## src/rtl/pc_src_ctrl.sv

```systemverilog
// Multi-cycle PC-source controller: IDLE -> FETCH (MEM_LAT cycles) -> DECODE -> EXEC.
// Drives the PC-source mux select and the PC/IR/link-register write enables.
module pc_src_ctrl #(
  parameter int unsigned MEM_LAT = 2
) (
  input  logic        clk,
  input  logic        reset,
  input  logic        start,
  input  logic        stop,
  input  logic [5:0]  opcode,
  input  logic        zero,
  output logic [2:0]  pc_src_sel,
  output logic        pc_write,
  output logic        ir_write,
  output logic        mem_read,
  output logic        ra_write,
  output logic        done,
  output logic        busy,
  output logic [15:0] instr_count
);

  typedef enum logic [1:0] {StIdle, StFetch, StDecode, StExec} state_e;

  localparam logic [2:0] LastCnt = 3'(MEM_LAT - 1);

  localparam logic [5:0] OpJ   = 6'h02;
  localparam logic [5:0] OpJal = 6'h03;
  localparam logic [5:0] OpBeq = 6'h04;
  localparam logic [5:0] OpBne = 6'h05;

  state_e      state_q, state_d;
  logic [2:0]  lat_q, lat_d;
  logic [5:0]  opcode_q;
  logic [15:0] count_q;
  logic        fetch_last;

  assign fetch_last  = (lat_q == LastCnt);
  assign instr_count = count_q;

  // Counter only advances inside FETCH, so it is already zero on every FETCH entry.
  assign lat_d = (state_q == StFetch && !fetch_last) ? lat_q + 3'd1 : 3'd0;

  always_comb begin
    state_d    = state_q;
    pc_src_sel = 3'b000;
    pc_write   = 1'b0;
    ir_write   = 1'b0;
    mem_read   = 1'b0;
    ra_write   = 1'b0;
    done       = 1'b0;
    busy       = (state_q != StIdle);
    unique case (state_q)
      StIdle: begin
        if (start) state_d = StFetch;
      end
      StFetch: begin
        mem_read = 1'b1;
        if (fetch_last) begin
          pc_write = 1'b1;
          ir_write = 1'b1;
          state_d  = StDecode;
        end
      end
      StDecode: begin
        state_d = StExec;
      end
      StExec: begin
        done = 1'b1;
        case (opcode_q)
          OpBeq: begin
            pc_src_sel = 3'b001;
            pc_write   = zero;
          end
          OpBne: begin
            pc_src_sel = 3'b001;
            pc_write   = ~zero;
          end
          OpJ: begin
            pc_src_sel = 3'b010;
            pc_write   = 1'b1;
          end
          OpJal: begin
            pc_src_sel = 3'b010;
            pc_write   = 1'b1;
            ra_write   = 1'b1;
          end
          default: ;
        endcase
        state_d = stop ? StIdle : StFetch;
      end
      default: state_d = StIdle;
    endcase
  end

  always_ff @(posedge clk) begin
    if (reset) begin
      state_q  <= StIdle;
      lat_q    <= 3'd0;
      opcode_q <= 6'd0;
      count_q  <= 16'd0;
    end else begin
      state_q <= state_d;
      lat_q   <= lat_d;
      if (state_q == StDecode) opcode_q <= opcode;
      if (state_q == StExec) count_q <= count_q + 16'd1;
    end
  end

endmodule

```

## config.mk

```make
export PLATFORM = ihp-sg13g2
export DESIGN_NAME = pc_src_ctrl
export DESIGN_NICKNAME = d
export VERILOG_FILES = /design/src/rtl/pc_src_ctrl.sv
export SDC_FILE = /design/constraint.sdc
export NUM_CORES = 1
export LEC_CHECK = 0
export ABC_AREA = 1
export BUFFER_PORTS_ARGS = -buffer_cell sg13g2_buf_2
export CORE_MARGIN = 17
export CORE_UTILIZATION = 49
export CTS_BUF_LIST = sg13g2_buf_4
export CTS_CLUSTER_SIZE = 7
export DETAILED_ROUTE_END_ITERATION = 10
export GPL_TIMING_DRIVEN = 1
export PLACE_DENSITY = 0.84
export RECOVER_POWER = 100
export SYNTH_ARGS = -nofsm -noshare
export SYNTH_HDL_FRONTEND = slang
export SYNTH_SLANG_ARGS = --single-unit
```

## constraint.sdc

```tcl
create_clock -name clk -period 1.24 [get_ports clk]
set_input_delay 0.062 -clock clk [delete_from_list [all_inputs] [get_ports clk]]
set_output_delay 0.062 -clock clk [all_outputs]
set_load 0.02 [all_outputs]
```

Word level (Yosys, flattened, before mapping)
Index checks and enable logic that the tools add are counted.

operators by class
  bitwise logic cells = 2
  add/subtract/negate cells = 2
  eq/ne operators = 10
  mux-type cells = 14
  reductions and logical operators = 8

operators with widths
  kind                     number
  $add A16 B1 Y16 const B  1
  $eq A6 B2 Y1 const B     2
  $eq A6 B3 Y1 const B     2
  $pmux W2 S4              1
  $mux W1                  7
  $mux W2                  3
  $reduce_or A2 Y1         3
  $eq A2 B2 Y1 const B     2
  $ne A2 B2 Y1 const B     2
  $pmux W2 S2              1
  $add A3 B1 Y3 const B    1
  $eq A3 B1 Y1 const B     1
  $pmux W1 S3              1
  $eq A2 B1 Y1 const B     1
  $logic_not A2 Y1         1
  $not A1 Y1               2
  $pmux W1 S2              1
  $reduce_and A2 Y1        1
  $reduce_bool A2 Y1       1
  $logic_and A1 B1 Y1      1
  $logic_not A1 Y1         1

storage, ports and cells
  word-level logic and storage cells = 40
  register bits = 27

Longest topological paths before layout
Gate-level depths: netlist of the first run.

  depth in word-level cells = 5
  gate-level depth with buffers = 10
  mapped depth without buffers = 10

Least setup slack after synthesis of the first run
OpenSTA, ideal clock, no wires.

  path type = register -> register
  start point = register count_q[0], in the netlist instr_count[0]
  end point = register count_q[13], in the netlist instr_count[13]
  arrival time = 1.213 ns
  buffers on the path = 0
  stages on the path, launching flop included = 10
  path slack = -0.102 ns
  setup time = 0.130 ns
  required time = 1.110 ns
  path through = dfrbpq_1 > nand2_2 > nor3_2 > nand4_1 > nor3_2 > nand4_1 > nor2_1 > and2_1 > nor2_1 > nor3_1

between the ends
  word-level cells in the longest chain between the ends = 1

ends and longest elaborated chain
  item                      line  RTL
  start: declaration        34    logic [15:0] count_q;
  start signal: assignment  105   if (state_q == StExec) count_q <= count_q + 16'd1;
  $add A16 B1 Y16           105

Every way passes these cells.
A chain may end at the register's enable or synchronous reset.

Worst setup path after layout of the first run
  start point = register count_q[1], in the netlist instr_count[1]
  end point = register count_q[15], in the netlist instr_count[15]

The elaborated chain is that of the path after synthesis.

==> results of run 1 <==
[state kept, by name, indices dropped and copies added (netlist names)]
name         count
opcode_q         6
instr_count     16
state_q          2
lat_q            3
[area by class of cell]
type	instances	share of cell area (%)
clock buffers	5	2.28
clock inverters	3	0.512
flip-flops and latches	27	41.8
repair buffers	71	17.5
multi-input cells	88	26.4
tie cells	28	6.37
inverters	28	5.18
[path summary, 6_finish.rpt]
check,from,to,slack [ps],cells past startpoint
max,instr_count[1]$_SDFFE_PP0P_,instr_count[15]$_SDFFE_PP0P_,-130,11
min,reset,state_q[1]$_SDFFE_PP0P_,10,2
min reg2reg,lat_q[0]$_SDFF_PP0_,lat_q[0]$_SDFF_PP0_,310,1
max reg2reg,instr_count[1]$_SDFFE_PP0P_,instr_count[15]$_SDFFE_PP0P_,-130,11
[repair_timing]
| action | in CTS | in global routing |
|---|---|---|
| resized for setup | 10 | 11 |
| pin swaps | 5 | 3 |
| endpoints found under the hold margin | 0 | 0 |
| setup buffers | 21 | 7 |
| setup endpoints to repair | 5 | 14 |
[cells in the mapped netlist, drive strengths merged]
library cell	n
a21o	1
a21oi	8
and2	1
buf	3
dfrbpq	27
inv	28
nand2	13
nand2b	1
nand3	3
nand3b	1
nand4	2
nor2	22
nor2b	4
nor3	21
nor4	1
o21ai	8
tiehi	1
tielo	1
xnor2	1
xor2	1
[kinds of logic (layout without fill, tap and decap cells)]
kind of cell	Yosys count	after routing	synth area share, %
xor+xnor	2	2	1.26
buf+inv	31	107	7.80
compound gates	17	17	6.85
flops	27	27	57.4
simple gates	69	69	26.1
other cells	2	28	0.630
[power by group through the flow]
stage	Clock [W]	Combinational (W)	Sequential (W)
floorplan	0	0.0000577	0.00123
global route	0.000386	0.000107	0.00121
CTS	0.000353	0.0000965	0.00121
global placement	0	0.0000927	0.00123
finish	0.000344	0.0000957	0.00121
detailed placement	0	0.0000961	0.00123
[per-layer routing]
layer / routed length (um) / vias to the layer above / share of wire (%) / track usage (%)
Metal1: - / 667 / - / -
Metal2: 2830 / 506 / 60 / 18.7
Metal3: 1760 / 24 / 37 / 9.42
Metal4: 145 / 0 / 3.1 / 0.601
Metal5: 0 / - / 0 / 0
[stage by stage]
stage / hold slack [ps] / power [W]
6_report: 11.8 / 0.00165
5_1_grt: 6.50 / 0.00170
4_1_cts: 3.20 / 0.00166
3_5_place_dp: 212 / 0.00132
3_3_place_gp: 208 / 0.00132
2_1_floorplan: 161 / 0.00128
==> results.sh, run 1 <==
export IMPL_die_x_um=103
export IMPL_via_per_inst=4.79
export IMPL_rsz0062_at_grt="yes"
export IMPL_grt_pass1_wl_mm=7.86
export IMPL_worst_path_dominant_cell_family="simple AND/OR/NAND/NOR gates"
export IMPL_vias=1197
export IMPL_swShare_pct=15.7
export IMPL_track_usage_pct=6.84
export IMPL_synth_top_cells_by_area="dfrbpq_1 (57%), nor3_1 (7.1%), nor2_1 (6.9%), inv_1 (6.4%), nand2_1 (3.5%)"
export IMPL_numCtsBuffers=5
export IMPL_maxCapViolations=0
export IMPL_p_int_w=0.00139
export IMPL_multi_input_area_sq_um=842
export IMPL_final_common_cell="buf_1"
export IMPL_grt_ovfl_total=0
export IMPL_critPathCaptureType="flip-flop"
export IMPL_io_buffer_count=34
export IMPL_nets=260
export IMPL_clk_path_buf_depth=2
export IMPL_layout_common_cells="buf_1 (48), tiehi (27), inv_1 (26)"
export IMPL_nWellTaps=0
export IMPL_drt_initial_drc_count=72
export IMPL_clkSinkCount=27
export IMPL_drtPass1Iterations=4
export IMPL_fmax_mhz=728
export IMPL_syn_avg_cell_area_sq_um=15.6
export IMPL_tns_ps=-589
export IMPL_instances_no_fill=250
export IMPL_placed_cell_area_sq_um=2940
export IMPL_wl_mm=4.74
export IMPL_setup_ws_ps=-133
export IMPL_timing_hold_violations_final=0
export IMPL_grt_antenna_before_repair=0
export IMPL_outcome="finished with violations"
export IMPL_dieHeight_um=103
export IMPL_grt_max_degree=9
export IMPL_leakage_nw=92.2
export IMPL_startpoint_type="flip-flop"
export IMPL_cts_tree="built"
export IMPL_num_rows=17
export IMPL_clk_pin_slew_ps=50
export IMPL_num_antenna_cells=0
export IMPL_finClkSkew_ps=4.83
export IMPL_p_per_area_nw_per_um2=518
export IMPL_setup_viol=5
export IMPL_seqPwrFrac_pct=73.3
export IMPL_switchingPower_w=0.000260
export IMPL_synth_distinct_cells=23
export IMPL_finalInstanceArea_sq_um=3190
export IMPL_ir_worst_vdd_mv=6.87
export IMPL_drc=0
export IMPL_syn2layout_area_growth_pct=38.3
export IMPL_grt_pass1_vias=1313
export IMPL_combPwrFrac_pct=5.8
export IMPL_cts_root_buffer="buf_4"
export IMPL_crit_required_ps=1330
export IMPL_crit_fanout=3
export IMPL_io_pins=36
export IMPL_synthCells=148
export IMPL_seq_area_sq_um=1330
export IMPL_crit_buf_inv=2
export IMPL_clk_latency_ps=200
export IMPL_n_fill_cell=204
export IMPL_holdBufCountCts=0
export IMPL_hpwl_mm=3.61
export IMPL_synth_top_area_share_pct=57.4
export IMPL_relSlewSlack_pct=93.0
export IMPL_htree_num_levels=2
export IMPL_p_clk_share_pct=20.9
export IMPL_ys_ff_latch=27
export IMPL_gp_congestion=0.475
export IMPL_maxSlewViolCount=0
export IMPL_drv_fanout=0
export IMPL_ys_seq_area_share_pct=57.4
export IMPL_worstSetupPathType="reg2reg"
export IMPL_violations="negative setup slack"
export IMPL_finalCriticalPeriod_ps=1370
export IMPL_yosys_warnings=1
export IMPL_cp_slowest_stage_delay_ps=200
export IMPL_antenna_left=0
export IMPL_syn_area_sq_um=2300
export IMPL_min_period_over_period_pct=111
export IMPL_crit_slowest_cell="dfrbpq_2"
export IMPL_core_area_sq_um=4380
export IMPL_crit_path_cell_trace="nand2_2 > nor3_2 > nand4_1 > nor3_2 > nand4_1 > buf_2 > nor3_2 > buf_2 > nand3_1 > nand2_1 > nor2b_1"
export IMPL_dp_cells=226
export IMPL_drive_above_1_share_pct=20.8
export IMPL_worstPathArrival_ps=1460
export IMPL_start_util_pct=52.6
export IMPL_dp_slack_ps=-167
export IMPL_avgRoutedWirePerCell_um=18.9
export IMPL_hp_class="in2reg"
export IMPL_die_area_sq_um=10500
export IMPL_final_core_util_pct=72.8
export IMPL_crit_top_cell="nor3_2"
export IMPL_worstMarginPinSlew_ps=174
export IMPL_synth_top_cell_by_area="dfrbpq_1"
Note: power is estimated with default switching activity, not from simulation.
==> run 2: changes to the inputs <==
--- a/config.mk
+++ b/config.mk
@@ -5,7 +5,6 @@
 export SDC_FILE = /design/constraint.sdc
 export NUM_CORES = 1
 export LEC_CHECK = 0
-export ABC_AREA = 1
 export BUFFER_PORTS_ARGS = -buffer_cell sg13g2_buf_2
 export CORE_MARGIN = 17
 export CORE_UTILIZATION = 49
@@ -13,7 +12,7 @@
 export CTS_CLUSTER_SIZE = 7
 export DETAILED_ROUTE_END_ITERATION = 10
 export GPL_TIMING_DRIVEN = 1
-export PLACE_DENSITY = 0.84
+export PLACE_DENSITY = 0.83
 export RECOVER_POWER = 100
 export SYNTH_ARGS = -nofsm -noshare
 export SYNTH_HDL_FRONTEND = slang
==> constraint.sdc (replaced) <==
create_clock -name clk -period 1.24 [get_ports clk]
set_input_delay 0.062 -clock clk [delete_from_list [all_inputs] [get_ports clk]]
set_output_delay 0.062 -clock clk [all_outputs]
set_load 0.005 [all_outputs]
==> results.sh, run 2 <==
export IMPL_drive_above_1_share_pct=10.7
export IMPL_instances_no_fill=206
export IMPL_nets=218
export IMPL_p_per_area_nw_per_um2=535
export IMPL_startpoint_type="flip-flop"
export IMPL_ys_ff_latch=27
export IMPL_cts_root_buffer="buf_4"
export IMPL_largest_reg_flops=16
export IMPL_clk_latency_ps=190
export IMPL_clk_path_buf_depth=2
export IMPL_dp_cells=199
export IMPL_metal2_length_mm=2.45
export IMPL_drv_fanout=0
export IMPL_synthCells=142
export IMPL_hp_class="in2reg"
export IMPL_grt_pass1_vias=1098
export IMPL_vias=1109
export IMPL_synth_top_cells_by_area="dfrbpq_1 (55%), nand2_1 (6.3%), xor2_1 (6.0%), a21oi_1 (4.9%), nor2_1 (4.2%)"
export IMPL_syn_area_sq_um=2430
export IMPL_yosys_most_used_dff="dfrbpq_1"
export IMPL_ys_seq_area_share_pct=54.5
export IMPL_die_area_sq_um=10900
export IMPL_synth_top_cell_by_area="dfrbpq_1"
export IMPL_rsz0062_at_grt="no"
export IMPL_hpwl_mm=3.40
export IMPL_crit_required_ps=1310
export IMPL_wl_metal4_um=37
export IMPL_io_buffer_count=34
export IMPL_track_usage_pct=5.63
export IMPL_drt_initial_drc_count=31
export IMPL_synth_top_area_share_pct=54.5
export IMPL_finalCriticalPeriod_ps=1130
export IMPL_htree_num_levels=2
export IMPL_placed_cell_area_sq_um=2880
export IMPL_grt_ovfl_total=0
export IMPL_worstSetupPathType="reg2reg"
export IMPL_ir_worst_vdd_mv=4.40
export IMPL_fmax_mhz=887
export IMPL_yosys_warnings=1
export IMPL_worstPathArrival_ps=1200
export IMPL_clk_pin_slew_ps=50
export IMPL_drc=0
export IMPL_crit_fanout=8
export IMPL_clkSinkCount=27
export IMPL_syn2layout_area_growth_pct=21.4
export IMPL_synth_distinct_cells=24
export IMPL_gp_congestion=0.514
export IMPL_synth_common_cells="dfrbpq_1 (27), nand2_1 (21), nor2_1 (14)"
export IMPL_grt_pass1_wl_mm=6.67
export IMPL_yosys_cell_count_top_type="dfrbpq_1"
export IMPL_syn_avg_cell_area_sq_um=17.1
export IMPL_setup_viol=0
export IMPL_outcome="finished, final reports clean"
export IMPL_grt_antenna_before_repair=0
export IMPL_critPathCaptureType="flip-flop"
export IMPL_io_pins=36
export IMPL_numCtsBuffers=5
export IMPL_core_area_sq_um=4770
export IMPL_layout_common_cells="dfrbpq_1 (27), tiehi (27), buf_1 (26)"
export IMPL_antenna_left=0
export IMPL_finClkSkew_ps=4.22
export IMPL_leakage_nw=122
export IMPL_nWellTaps=0
export IMPL_min_period_over_period_pct=90.9
export IMPL_num_rows=18
export IMPL_wl_mm=4.18
export IMPL_start_util_pct=50.9
export IMPL_tns_ps=0
export IMPL_maxCapViolations=0
export IMPL_cts_tree="built"
export IMPL_dieHeight_um=104
export IMPL_avgRoutedWirePerCell_um=20.3
export IMPL_finalInstanceArea_sq_um=2940
export IMPL_worstMarginPinSlew_ps=229
export IMPL_wl_metal3_mm=1.69
export IMPL_power_w=0.00158
export IMPL_drtPass1Iterations=4
export IMPL_via_per_inst=5.38
export IMPL_maxSlewViolCount=0
export IMPL_hold_ws_ps=22.6
export IMPL_relSlewSlack_pct=90.9
export IMPL_num_antenna_cells=0
export IMPL_die_x_um=104
export IMPL_timing_hold_violations_final=0
export IMPL_grt_max_degree=9
## run 2: worst paths after layout
| path | end | from | slack, ps | depth (start not counted) |
|---|---|---|---|---|
| worst max register to register | instr_count[10]$_SDFFE_PP0P_ | state_q[0]$_SDFFE_PP0P_ | 110 | 5 |
| worst max-delay path | instr_count[10]$_SDFFE_PP0P_ | state_q[0]$_SDFFE_PP0P_ | 110 | 5 |
| worst min register to register | opcode_q[5]$_SDFFE_PP0P_ | opcode_q[5]$_SDFFE_PP0P_ | 300 | 2 |
| worst min-delay path | state_q[0]$_SDFFE_PP0P_ | stop | 20 | 2 |
## run 2: timing repair
| action | in CTS | in global routing |
|---|---|---|
| endpoints found under the setup margin | 0 | 3 |
| setup buffers | 0 | 1 |
| hold buffers | 0 | 0 |
| hold endpoints to repair | 0 | 0 |
| gates resized for setup | 0 | 2 |
## run 2: critical path, stage by stage, from the launching register on
cell,delay (ps)
dfrbpq_1,260
and4_1,280
nand3_1,130
buf_4,120
or3_1,150
a21oi_1,70
## run 2: final cells by class
cell class	instances	area [sq um]
timing repair buffer	39	312
sequential	27	1320
multi-input combinational	100	996
tie	28	203
inverter	6	32.7
clock buffer	5	72.6
fill	268	1820
clock inverter	1	5.44
## run 2: logic make-up after synthesis
group           Yosys count  share of synthesized area [%]
simple gates             66                           24.3
xor+xnor                 14                           8.38
other cells               2                          0.598
compound gates           20                           8.00
buf+inv                  13                           4.19
flops                    27                           54.5
## run 2: layer usage
metal / share of wire [%] / GRT usage [%] / up-vias
Metal3: 40 / 8.29 / 8
Metal5: 0 / 0 / -
Metal2: 59 / 15.1 / 502
Metal1: - / - / 599
Metal4: 0.89 / 0 / 0
## run 2: power by group
group | switching, W | internal, W
Clock | 0.000176 | 0.000152
Combinational | 0.0000347 | 0.0000233
Sequential | 0.00000674 | 0.00118
## run 2: stage by stage
step                setup WS [ps]  util (%)
floorplan                     234         -
global placement              167      60.5
detailed placement           79.4      60.5
CTS                          49.2      62.1
global route                 16.5      61.8
finish                        112      61.8
